--- config.mk ---
export PLATFORM = ihp-sg13g2
export DESIGN_NAME = key_matrix_scan
export DESIGN_NICKNAME = d
export VERILOG_FILES = /design/src/rtl/key_matrix_scan_pkg.sv /design/src/rtl/key_matrix_scan_scan_tick_gen.sv /design/src/rtl/key_matrix_scan.sv
export SDC_FILE = /design/constraint.sdc
export NUM_CORES = 1
export LEC_CHECK = 0
export BUFFER_PORTS_ARGS = -buffer_cell sg13g2_buf_1
export CORE_MARGIN = 25
export CORE_UTILIZATION = 30
export CTS_CLUSTER_DIAMETER = 80
export DETAILED_ROUTE_END_ITERATION = 8
export GPL_ROUTABILITY_DRIVEN = 0
export SLEW_MARGIN = 20
export SYNTH_ARGS = -nofsm -noshare
export SYNTH_HDL_FRONTEND = slang
export SYNTH_SLANG_ARGS = --single-unit
--- constraint.sdc ---
create_clock -name clk -period 2.6 [get_ports clk]
set_clock_uncertainty 0.05 [all_clocks]
set_input_delay 0.13 -clock clk [delete_from_list [all_inputs] [get_ports clk]]
set_output_delay 0.13 -clock clk [all_outputs]
set_load 0.01 [all_outputs]
--- src/rtl/key_matrix_scan_pkg.sv ---
// ---------------------------------------------------------------------------
// key_matrix_scan_pkg
//
// Purpose:
//   Shared definitions for the 4x4 key matrix scanner: FSM state encoding,
//   idle/reset constants for the column drive and row inputs, and small
//   helper functions that map between one-cold column/row vectors and
//   2-bit indices.
//
// Contents:
//   scan_state_t    SCAN / DEBOUNCE / HELD
//   COL_RESET       column drive pattern after reset (column 0 low)
//   ROW_IDLE        row pattern with no key pressed (all pulled up)
//   rotate_col()    advance the one-cold column drive to the next column
//   col_index()     index of the low bit in a one-cold column vector
//   lowest_low_row  index of the lowest-numbered low row
// ---------------------------------------------------------------------------
package key_matrix_scan_pkg;

    typedef enum logic [1:0] {
        SCAN     = 2'd0,
        DEBOUNCE = 2'd1,
        HELD     = 2'd2
    } scan_state_t;

    localparam logic [3:0] COL_RESET = 4'b1110;
    localparam logic [3:0] ROW_IDLE  = 4'b1111;

    // Rotate left by one: 1110 -> 1101 -> 1011 -> 0111 -> 1110.
    function automatic logic [3:0] rotate_col(input logic [3:0] col);
        return {col[2:0], col[3]};
    endfunction

    // The column drive is always one-cold; any other pattern maps to 0.
    function automatic logic [1:0] col_index(input logic [3:0] col);
        logic [1:0] idx;
        idx = 2'd0;
        case (col)
            4'b1110: idx = 2'd0;
            4'b1101: idx = 2'd1;
            4'b1011: idx = 2'd2;
            4'b0111: idx = 2'd3;
            default: idx = 2'd0;
        endcase
        return idx;
    endfunction

    // Priority encoder on active-low rows; the lowest index wins when
    // several rows are pulled low by the same column.
    function automatic logic [1:0] lowest_low_row(input logic [3:0] rows);
        logic [1:0] idx;
        idx = 2'd0;
        casez (rows)
            4'b???0: idx = 2'd0;
            4'b??01: idx = 2'd1;
            4'b?011: idx = 2'd2;
            4'b0111: idx = 2'd3;
            default: idx = 2'd0;
        endcase
        return idx;
    endfunction

endpackage

--- src/rtl/key_matrix_scan_scan_tick_gen.sv ---
// ---------------------------------------------------------------------------
// scan_tick_gen
//
// Purpose:
//   Free-running prescaler producing a one-cycle scan tick every SCAN_DIV
//   clock cycles. Shared with the multiplexed seven-segment driver so both
//   panels step at the same rate.
//
// Parameters:
//   SCAN_DIV  clk cycles per tick, must be >= 2
//
// Ports:
//   clk   in   system clock
//   rst   in   synchronous reset, active-high; clears the prescaler
//   tick  out  high for one clk while the prescaler sits at SCAN_DIV-1
// ---------------------------------------------------------------------------
module scan_tick_gen #(
    parameter int SCAN_DIV = 100000
) (
    input  logic clk,
    input  logic rst,
    output logic tick
);

    localparam int CNT_W = (SCAN_DIV > 1) ? $clog2(SCAN_DIV) : 1;
    localparam logic [CNT_W-1:0] CNT_LAST = CNT_W'(SCAN_DIV - 1);

    logic [CNT_W-1:0] count;

    always_ff @(posedge clk) begin
        if (rst) begin
            count <= '0;
        end else if (count == CNT_LAST) begin
            count <= '0;
        end else begin
            count <= count + CNT_W'(1);
        end
    end

    assign tick = (count == CNT_LAST);

endmodule

--- src/rtl/key_matrix_scan.sv ---
// ---------------------------------------------------------------------------
// key_matrix_scan
//
// Purpose:
//   Scans a 4x4 active-low key matrix. One column is driven low at a time
//   and the four pulled-up rows are read back. A press is debounced over
//   DEBOUNCE_TICKS scan ticks and then reported as a 4-bit key code with a
//   one-cycle valid strobe; the release is debounced the same way before
//   scanning resumes. Only one key is tracked at a time (no rollover).
//
// Parameters:
//   SCAN_DIV        clk cycles per scan tick, >= 2
//   DEBOUNCE_TICKS  consecutive matching tick samples to accept press or
//                   release, >= 1
//
// Ports:
//   clk        in   system clock
//   rst        in   synchronous reset, active-high
//   key_row    in   [3:0] matrix rows, active-low, asynchronous to clk
//   key_col    out  [3:0] column drive, exactly one bit low
//   key_code   out  [3:0] last accepted key {row_idx, col_idx}
//   key_valid  out  one-cycle pulse when key_code is updated
//   key_down   out  high while the accepted key is still held
// ---------------------------------------------------------------------------
module key_matrix_scan
    import key_matrix_scan_pkg::*;
#(
    parameter int SCAN_DIV       = 100000,
    parameter int DEBOUNCE_TICKS = 4
) (
    input  logic       clk,
    input  logic       rst,
    input  logic [3:0] key_row,
    output logic [3:0] key_col,
    output logic [3:0] key_code,
    output logic       key_valid,
    output logic       key_down
);

    localparam int DEB_W = $clog2(DEBOUNCE_TICKS + 1);
    localparam logic [DEB_W-1:0] DEB_MAX = DEB_W'(DEBOUNCE_TICKS);
    localparam bit ACCEPT_ON_FIRST = (DEBOUNCE_TICKS == 1);

    logic [3:0]       row_meta;
    logic [3:0]       row_sync;
    logic             tick;
    scan_state_t      state;
    logic [1:0]       row_idx;
    logic [1:0]       col_idx;
    logic [DEB_W-1:0] deb_cnt;
    logic [DEB_W-1:0] deb_inc;
    logic             tracked_low;
    logic [1:0]       hit_row;
    logic [1:0]       hit_col;

    scan_tick_gen #(
        .SCAN_DIV(SCAN_DIV)
    ) u_tick (
        .clk (clk),
        .rst (rst),
        .tick(tick)
    );

    // Two-flop synchronizer; resets to the idle (no key) pattern so the
    // FSM never sees a phantom press coming out of reset.
    always_ff @(posedge clk) begin
        if (rst) begin
            row_meta <= ROW_IDLE;
            row_sync <= ROW_IDLE;
        end else begin
            row_meta <= key_row;
            row_sync <= row_meta;
        end
    end

    // Saturating increment keeps the counter from wrapping back to zero.
    always_comb begin
        deb_inc     = (deb_cnt == DEB_MAX) ? deb_cnt : deb_cnt + DEB_W'(1);
        tracked_low = ~row_sync[row_idx];
        hit_row     = lowest_low_row(row_sync);
        hit_col     = col_index(key_col);
    end

    // Scan / debounce / hold controller. Every decision is taken on a scan
    // tick; between ticks only the valid strobe is cleared. The column is
    // frozen while a key is being debounced or held so the same key stays
    // connected to its row.
    always_ff @(posedge clk) begin
        if (rst) begin
            state     <= SCAN;
            key_col   <= COL_RESET;
            key_code  <= 4'h0;
            key_valid <= 1'b0;
            key_down  <= 1'b0;
            row_idx   <= 2'd0;
            col_idx   <= 2'd0;
            deb_cnt   <= '0;
        end else begin
            key_valid <= 1'b0;
            if (tick) begin
                case (state)
                    SCAN: begin
                        if (row_sync == ROW_IDLE) begin
                            key_col <= rotate_col(key_col);
                        end else begin
                            row_idx <= hit_row;
                            col_idx <= hit_col;
                            if (ACCEPT_ON_FIRST) begin
                                key_code  <= {hit_row, hit_col};
                                key_valid <= 1'b1;
                                key_down  <= 1'b1;
                                deb_cnt   <= '0;
                                state     <= HELD;
                            end else begin
                                deb_cnt <= DEB_W'(1);
                                state   <= DEBOUNCE;
                            end
                        end
                    end

                    DEBOUNCE: begin
                        if (tracked_low) begin
                            if (deb_inc == DEB_MAX) begin
                                key_code  <= {row_idx, col_idx};
                                key_valid <= 1'b1;
                                key_down  <= 1'b1;
                                deb_cnt   <= '0;
                                state     <= HELD;
                            end else begin
                                deb_cnt <= deb_inc;
                            end
                        end else begin
                            // Bounce: drop the candidate silently.
                            deb_cnt <= '0;
                            key_col <= rotate_col(key_col);
                            state   <= SCAN;
                        end
                    end

                    HELD: begin
                        if (!tracked_low) begin
                            if (deb_inc == DEB_MAX) begin
                                key_down <= 1'b0;
                                deb_cnt  <= '0;
                                key_col  <= rotate_col(key_col);
                                state    <= SCAN;
                            end else begin
                                deb_cnt <= deb_inc;
                            end
                        end else begin
                            // A low sample means the release was a glitch.
                            deb_cnt <= '0;
                        end
                    end

                    default: begin
                        deb_cnt <= '0;
                        key_col <= COL_RESET;
                        state   <= SCAN;
                    end
                endcase
            end
        end
    end

endmodule

==> flow_summary_export.csv, run 1 <==
group,metric,value,unit
placed_design,hpwlAfterDp,4370,um
global_routing,grt.overflow.total,0,
detailed_routing,drc,0,
setup_path,path_cells,"and4_2 -> and4_1 -> buf_1 -> nand4_1 -> xnor2_1 -> nor2b_1",
synth,yosysUniqueCellTypes,34,
final_layout,fillers,854,
setup_path,worstReg2RegEnd,"u_tick.count[16]",
detailed_routing,wl_per_cell,18.8,um
detailed_routing,wl,5560,um
synth,synth-seq-cells,44,
floorplanning,tap_cells,0,
setup_path,path_buf_inv,1,
cts,htreeDepth,3,
timing,setup_viol,0,
timing,hold_viol,0,
global_routing,grt_pass1_wl,9350,um
final_layout,fin_area,4570,um^2
hold_path,hp-class,"input port to flop",
placed_design,place_area,4400,um^2
detailed_routing,viasPerCell,5.44,
floorplanning,start_util,30.8,%
synth,synth_warnings,1,
cts,path_clk_slew,40,ps
floorplanning,ios,16,
global_routing,antenna_found_initial,0,
setup_path,worst-r2r-cell-count,6,
final_layout,antenna_cells,0,
floorplanning,core,13000,um^2
cts,clock_latency,220,ps
timing,finalCritPeriodShare,52.7,%
timing,fmax,730,MHz
hold_path,whs_endpoint,"row_meta[3]",
synth,yosysSeqAreaShare,53.8,%
power,p_leak,537,nW
setup_path,critPathArrivalTime,1420,ps
global_routing,grt_max_degree,9,
hold_path,hp-start,"key_row[3]",
placed_design,io_buffers,15,
final_layout,nets,300,
setup_path,worst_ep_required_time,2650,ps
setup_path,cp-start-kind,"flop",
cts,ctsResizeCount,0,
synth,syn_inst,225,
final_layout,layout_common_cells,"dfrbpq_1 (44), tiehi (44), nor2_1 (25)",
timing,fin_setup_tns,0,ps
cts,cts_tree,"built",
synth,synth.avg_cell_area,17.8,um^2
cts,cts_root_buf,"buf_4",
floorplanning,rows,30,
global_routing,grt.total_usage,2.86,%
final_layout,drive_above_1_share,5.07,%
timing,drv_slew,0,
setup_path,cpMaxStageDelayCell,"dfrbpq_1",
detailed_routing,num_vias,1609,
synth,synth_area,4010,um^2
final_layout,area_growth,13.9,%
detailed_routing,drtIter0Drc,92,
timing,rsz0062_at_grt,"false",
setup_path,crit_cells,6,
timing,period_minus_slack,1370,ps
floorplanning,die_y,166,um
setup_path,path_max_fanout,8,
setup_path,reg2reg_from,"u_tick.count[0]",
cts,clkSinkCount,44,
timing,slew_headroom,86.3,%
outcome,status,"finished clean",
power,ir_worst_vdd,2.26,mV
flow_run,drv_cap,0,
floorplanning,die_w,166,um
setup_path,cp-end-kind,"flop",
setup_path,r2r_slack,1230,ps
cts,cts_buffers,9,
hold_path,whs_path_depth,2,
floorplanning,fp.dieArea,27400,um^2
detailed_routing,antenna_left,0,
setup_path,critical_path_class,"flop to flop",
power,powerDensity,268,nW/um^2
setup_path,slowest_delay,230,ps
global_routing,grt_pass1_vias,1659,
cts,clock_path_buffers,2,
detailed_routing,dr.pass1.iters,4,
synth,ys.flop_type,"dfrbpq_1",
timing,worst_pin_slew,344,ps
timing,drv_fanout,0,
setup_path,critPathTopFamily,"simple AND/OR/NAND/NOR gates",
[power by group]
group / internal (mW) / switching (mW)
Combinational: 0.0127 / 0.0221
Clock: 0.132 / 0.146
Sequential: 0.908 / 0.00477
Total: 1.05 / 0.173
[through the flow]
stage          cells  hold WS, ps  utilization, %  setup slack [ps]  power, mW
6_report         296         21.9            35.1              1230       1.23
2_1_floorplan    268          185               -              1450      0.949
3_3_place_gp     282          218            33.8              1290      0.956
3_5_place_dp     282          221            33.8              1250      0.958
5_1_grt          296         9.43            35.1              1070       1.27
4_1_cts          295         4.14            35.0              1220       1.24
[kinds of logic (layout without fill, tap and decap cells)]
| group | count (synthesis) | after routing | share of synthesized area, % |
|---|---|---|---|
| and+or+nand+nor | 116 | 116 | 27.1 |
| DFF | 44 | 44 | 53.8 |
| AOI/OAI and AO/OA | 27 | 27 | 6.47 |
| xor gates and xnor gates | 18 | 18 | 6.52 |
| buffers and inverters | 13 | 41 | 2.76 |
| muxes | 6 | 6 | 3.21 |
| other | 1 | 44 | 0.181 |
[layout make-up]
type,count,area (um^2),area share (%)
tie,44,319,6.99
sequential,44,2160,47.2
timing repair buffer,24,183,4.01
multi-input combinational,167,1740,38.0
inverter,4,21.8,0.477
clock buffer,9,131,2.86
clock inverter,4,21.8,0.477
[Yosys cell counts (2+ instances only)]
cell      number  area share (%)
a21oi_1       15             3.4
o21ai_1        9             2.0
nand3b_1       3            0.95
and4_1         4             1.4
xnor2_1        5             1.8
nand2b_1      15             3.4
dfrbpq_1      44              54
nand4_1       10             2.7
nor2_1        25             4.5
or2_1         12             2.7
xor2_1        13             4.7
a221oi_1       2            0.72
nor3_1         3            0.68
nand3_1       12             2.7
nor4_1         2            0.54
nor2b_1        6             1.4
mux2_1         5             2.3
buf_1          4            0.72
inv_1          4            0.54
nand2_1       10             1.8
buf_2          4            0.90
and2_1         6             1.4
[routing by layer]
metal	vias to the layer above	track usage [%]	wire length, um
Metal1	905	-	-
Metal2	673	7.04	3000
Metal3	31	4.62	2450
Metal4	0	0.0481	113
Metal5	-	0	0
[worst max path at each step]
stage	startpoint	end	slack (ps)
finish	u_tick.count[0]	u_tick.count[16]	1230
global route	u_tick.count[15]	col_idx[1]	1070
floorplan	u_tick.count[0]	u_tick.count[16]	1450
global placement	u_tick.count[7]	col_idx[0]	1290
detailed placement	u_tick.count[0]	u_tick.count[16]	1250
CTS	u_tick.count[0]	u_tick.count[16]	1220
[registers in the layout, summed over array words and instances, names as in the netlist]
register / flops
row_idx: 2
row_sync: 4
key_col: 4
deb_cnt: 3
key_valid: 1
state: 2
row_meta: 4
key_down: 1
u_tick.count: 17
col_idx: 2
key_code: 4
[timing repair]
item | 4_1_cts | 5_1_grt
hold buffers | 0 | 1
endpoints found under the hold margin | 0 | 1
endpoints found under the setup margin | 0 | 0
setup buffers | 0 | 0
Power figures use the tool's default switching activity.
==> run 2: changes to the inputs <==
==> constraint.sdc (replaced) <==
create_clock -name clk -period 1.3 [get_ports clk]
set_clock_uncertainty 0.05 [all_clocks]
set_input_delay 0.065 -clock clk [delete_from_list [all_inputs] [get_ports clk]]
set_output_delay 0.065 -clock clk [all_outputs]
set_load 0.01 [all_outputs]
==> run 2 against run 1 <==
Global-route usage grew 0.22 points. Sequential power grew 100%. Worst setup slack lost 1100 ps. Die area is the same. Non-clock buffer count grew 24. Critical path depth is the same. Routed wire length grew 6.3%. Clock power grew 100%. Power grew 100%. First-iteration DRC count shrank 6.5%. Worst hold slack gained 67 ps. Cell count grew 8.1%. Critical path type unchanged. Highest routed layer unchanged.
==> flow_summary_export.csv, run 2 (synthesis results as in run 1) <==
group,metric,value,unit
timing,drv_slew,0,
placed_design,preCtsSetupSlack,70.5,ps
timing,rsz0062_at_grt,"true",
power,powerDensity,512,nW/um^2
setup_path,worst_ep_required_time,1370,ps
detailed_routing,drc,0,
setup_path,cpMaxStageDelayCell,"dfrbpq_1",
detailed_routing,wl_per_cell,18.5,um
global_routing,grt.overflow.total,0,
placed_design,io_buffers,15,
timing,hold_viol,0,
final_layout,largest_register_ffs,17,
timing,setup_viol,0,
cts,htreeDepth,3,
power,ir_worst_vdd,5.09,mV
timing,slew_headroom,92.4,%
global_routing,grt_max_degree,9,
placed_design,dp_cells,299,
detailed_routing,viasPerCell,5.23,
floorplanning,die_y,166,um
setup_path,critPathTopFamily,"simple AND/OR/NAND/NOR gates",
setup_path,critical_path_class,"flop to flop",
final_layout,area_growth,19.8,%
cts,clkSinkCount,44,
setup_path,path_buf_inv,1,
cts,cts_root_buf,"buf_4",
final_layout,top_register,"u_tick.count",
floorplanning,rows,30,
detailed_routing,dr.pass1.iters,4,
floorplanning,start_util,30.8,%
detailed_routing,routed-wl-metal4,54,um
setup_path,cp-end-kind,"flop",
final_layout,final_cells,320,
global_routing,grt_pass1_vias,1740,
floorplanning,fp.dieArea,27400,um^2
timing,finalCritPeriodShare,93.1,%
setup_path,path_max_fanout,4,
outcome,status,"finished clean",
global_routing,grt.total_usage,3.08,%
detailed_routing,wl,5910,um
detailed_routing,drtIter0Drc,86,
detailed_routing,num_vias,1672,
detailed_routing,wirelength_metal2,3330,um
final_layout,fillers,850,
floorplanning,core,13000,um^2
cts,clock_latency,230,ps
timing,fmax,826,MHz
detailed_routing,antenna_left,0,
cts,path_clk_slew,50,ps
detailed_routing,wl_metal3,2530,um
placed_design,hpwlAfterDp,4670,um
setup_path,slowest_delay,230,ps
final_layout,layout_common_cells,"tiehi (44), dfrbpq_1 (41), buf_1 (40)",
final_layout,drive_above_1_share,8.13,%
cts,cts_buffers,9,
timing,worst_slack,90.0,ps
timing,period_minus_slack,1210,ps
floorplanning,tap_cells,0,
cts,clock_path_buffers,2,
setup_path,critPathArrivalTime,1280,ps
global_routing,antenna_found_initial,0,
hold_path,hp-class,"input port to flop",
floorplanning,ios,16,
timing,drv_fanout,0,
setup_path,path_cells,"nor2_1 -> nand4_1 -> buf_1 -> nor4_1 -> nand2b_2 -> mux2_1",
global_routing,grt_pass1_wl,9900,um
floorplanning,die_w,166,um
power,p_leak,526,nW
timing,worst_pin_slew,189,ps
setup_path,cp-start-kind,"flop",
detailed_routing,dr.max_layer_used,"Metal4",
final_layout,antenna_cells,0,
cts,cts_tree,"built",
flow_run,drv_cap,0,
final_layout,final_common_cell,"tiehi",
final_layout,nets,324,
run 2: cell count changes in the layout (fill, tap and decap cells not counted), sizes merged:
cell         change
dlygate4sd3      +3
buf             +21
run 2: metrics by stage:
step                      hold WS, ps  power [mW]  instance area, um^2  TNS, ps  utilization [%]
after floorplan                   120        1.90                 4320        0                -
after global routing              102        2.55                 4800    -14.4             36.9
after detailed placement          179        1.92                 4530        0             34.8
after CTS                        97.6        2.48                 4750        0             36.5
final                            88.4        2.46                 4800        0             36.9
after global placement            181        1.92                 4530        0             34.8
run 2: where the power goes:
part,internal (mW),switching (mW),total [mW]
Clock,0.263,0.291,0.555
Sequential,1.82,0.00847,1.83
Combinational,0.0326,0.0472,0.0798
run 2: layout make-up:
class                      count  area [um^2]  area share [%]
clock buffer                   9          131            2.72
clock inverter                 4         21.8           0.453
inverter                       4         21.8           0.453
multi-input combinational    167         1750            36.4
sequential                    44         2160            45.0
tie                           44          319            6.65
timing repair buffer          48          403            8.38
run 2: routing by layer:
layer	GRT usage (%)	up-vias
Metal1	-	951
Metal2	7.90	704
Metal3	4.76	17
Metal4	0	0
Metal5	0	-
run 2: worst paths after layout:
kind	from	end	slack (ps)	depth (start not counted)
setup reg to reg	u_tick.count[13]	key_col[2]	90	6
setup / recovery	u_tick.count[13]	key_col[2]	90	6
hold reg to reg	row_meta[0]	row_sync[0]	230	1
hold / removal	rst	u_tick.count[4]	90	3
run 2: worst min-delay path, delay by kind of cell:
family | cells | cell delay [ps]
buf+inv | 2 | 220
simple gates | 1 | 50
run 2: timing repair:
item                       4_1_cts  5_1_grt
resized for setup                0        9
hold buffers                     4        0
hold endpoints to repair         4        0
setup buffers                    0        4
setup endpoints to repair        0       11
==> run 3: changes to the inputs <==
--- a/config.mk
+++ b/config.mk
@@ -7,10 +7,12 @@
 export LEC_CHECK = 0
 export BUFFER_PORTS_ARGS = -buffer_cell sg13g2_buf_1
 export CORE_MARGIN = 25
-export CORE_UTILIZATION = 30
+export CORE_UTILIZATION = 41
+export CTS_BUF_LIST = sg13g2_buf_4 sg13g2_buf_8
 export CTS_CLUSTER_DIAMETER = 80
 export DETAILED_ROUTE_END_ITERATION = 8
 export GPL_ROUTABILITY_DRIVEN = 0
+export HOLD_SLACK_MARGIN = 0.08
 export SLEW_MARGIN = 20
 export SYNTH_ARGS = -nofsm -noshare
 export SYNTH_HDL_FRONTEND = slang
==> run 3 against run 2 <==
First-iteration DRC count up 20%. Clock-buffer cell count unchanged. Die area fell by 19%. Largest power group unchanged. Sequential cell count unchanged. Largest cell class unchanged. Via count increased by 0.66%. Highest routed layer unchanged. Fmax decreased by 3.3%. Sequential share of layout area barely moved. Critical endpoint is now row_idx[1]. Routed wire length is 2.7% higher. Worst hold slack gained 150 ps.
==> flow_summary_export.csv, run 3 (synthesis results as in run 1) <==
group,metric,value,unit
setup_path,path_max_fanout,7,
final_layout,fillers,551,
cts,cts_tree,"built",
floorplanning,fp.dieArea,22200,um^2
setup_path,critical_path_class,"flop to flop",
final_layout,final_util,51.5,%
floorplanning,die_y,149,um
setup_path,critPathArrivalTime,1300,ps
detailed_routing,num_vias,1683,
setup_path,worst_ep_required_time,1350,ps
floorplanning,rows,25,
floorplanning,ios,16,
final_layout,fin_area,4790,um^2
floorplanning,start_util,43.1,%
timing,fin_setup_tns,0,ps
final_layout,area_growth,19.5,%
timing,hold_viol,0,
placed_design,io_buffers,15,
cts,clkSinkCount,44,
placed_design,dp_cells,288,
global_routing,grt_pass1_vias,1793,
global_routing,antenna_found_initial,0,
cts,cts_buffers,9,
power,powerDensity,514,nW/um^2
placed_design,preCtsSetupSlack,3.36,ps
global_routing,grt.overflow.total,0,
detailed_routing,viasPerCell,5.39,
timing,worst_pin_slew,213,ps
detailed_routing,dr.pass1.iters,4,
timing,fmax,800,MHz
detailed_routing,drc,0,
final_layout,top_register,"u_tick.count",
cts,htreeDepth,3,
final_layout,antenna_cells,0,
timing,slew_headroom,91.5,%
global_routing,grt_max_degree,9,
global_routing,grt_pass1_wl,10200,um
floorplanning,die_w,149,um
final_layout,layout_common_cells,"dfrbpq_1 (44), tiehi (44), buf_1 (30)",
cts,clock_latency,230,ps
global_routing,grt.total_usage,4.04,%
timing,setup_viol,0,
final_layout,drive_above_1_share,8.01,%
cts,clock_path_buffers,2,
floorplanning,core,9300,um^2
timing,drv_slew,0,
power,power.total,2.46,mW
timing,drv_fanout,0,
detailed_routing,drtIter0Drc,103,
timing,rsz0062_at_grt,"true",
power,ir_worst_vdd,3.22,mV
cts,cts_root_buf,"buf_4",
final_layout,nets,316,
placed_design,place_area,4450,um^2
timing,worst_hold_slack,236,ps
detailed_routing,wl,6070,um
power,p_leak,296,nW
timing,period_minus_slack,1250,ps
timing,worst_slack,49.4,ps
cts,path_clk_slew,40,ps
placed_design,hpwlAfterDp,4520,um
floorplanning,tap_cells,0,
final_layout,largest_register_ffs,17,
final_layout,final_cells,312,
detailed_routing,wl_per_cell,19.5,um
hold_path,hp-class,"flop to flop",
setup_path,cp-start-kind,"flop",
flow_run,drv_cap,0,
timing,finalCritPeriodShare,96.2,%
outcome,status,"finished clean",
detailed_routing,antenna_left,0,
setup_path,cp-end-kind,"flop",
run 3: worst max-delay path, cell delays in order (launching register included):
cell and delay (ps):
dfrbpq_1 210, and4_2 220, nand2_2 110, nor4_2 160, buf_4 140, nand4_1 140, a21oi_1 100
run 3: path summary, 6_finish.rpt:
check	startpoint	to	slack, ps	cells after the start
hold reg to reg	row_meta[2]	row_sync[2]	240	1
hold / removal	row_meta[2]	row_sync[2]	240	1
setup reg to reg	u_tick.count[2]	row_idx[1]	50	6
setup / recovery	u_tick.count[2]	row_idx[1]	50	6
run 3: where the power goes:
group	switching [mW]	internal, mW	total [mW]
clock	0.296	0.264	0.560
combinational	0.0468	0.0333	0.0800
sequential	0.00836	1.82	1.82
run 3: area by class of cell:
cell class / instances / area, um^2 / area share [%]
Inverter: 4 / 21.8 / 0.454
Tie cell: 44 / 319 / 6.66
Timing Repair Buffer: 40 / 370 / 7.72
Clock inverter: 4 / 21.8 / 0.454
Multi-Input combinational cell: 167 / 1770 / 37.0
Clock buffer: 9 / 131 / 2.73
Sequential cell: 44 / 2160 / 45.0
run 3: routing by layer:
layer | part of all wire, % | vias to the layer above | GRT usage, % | routed length, um
Metal1 | - | 936 | - | -
Metal2 | 55 | 713 | 10.1 | 3310
Metal3 | 43 | 34 | 6.40 | 2580
Metal4 | 2.9 | 0 | 0.105 | 178
Metal5 | 0 | - | 0 | 0
run 3: timing repair:
action | in CTS | in global routing
gates resized for setup | 0 | 6
hold buffers | 5 | 0
setup buffers | 1 | 5
setup endpoints to repair | 4 | 21
pin swaps | 1 | 6
hold endpoints to repair | 5 | 0
cloned | 0 | 0
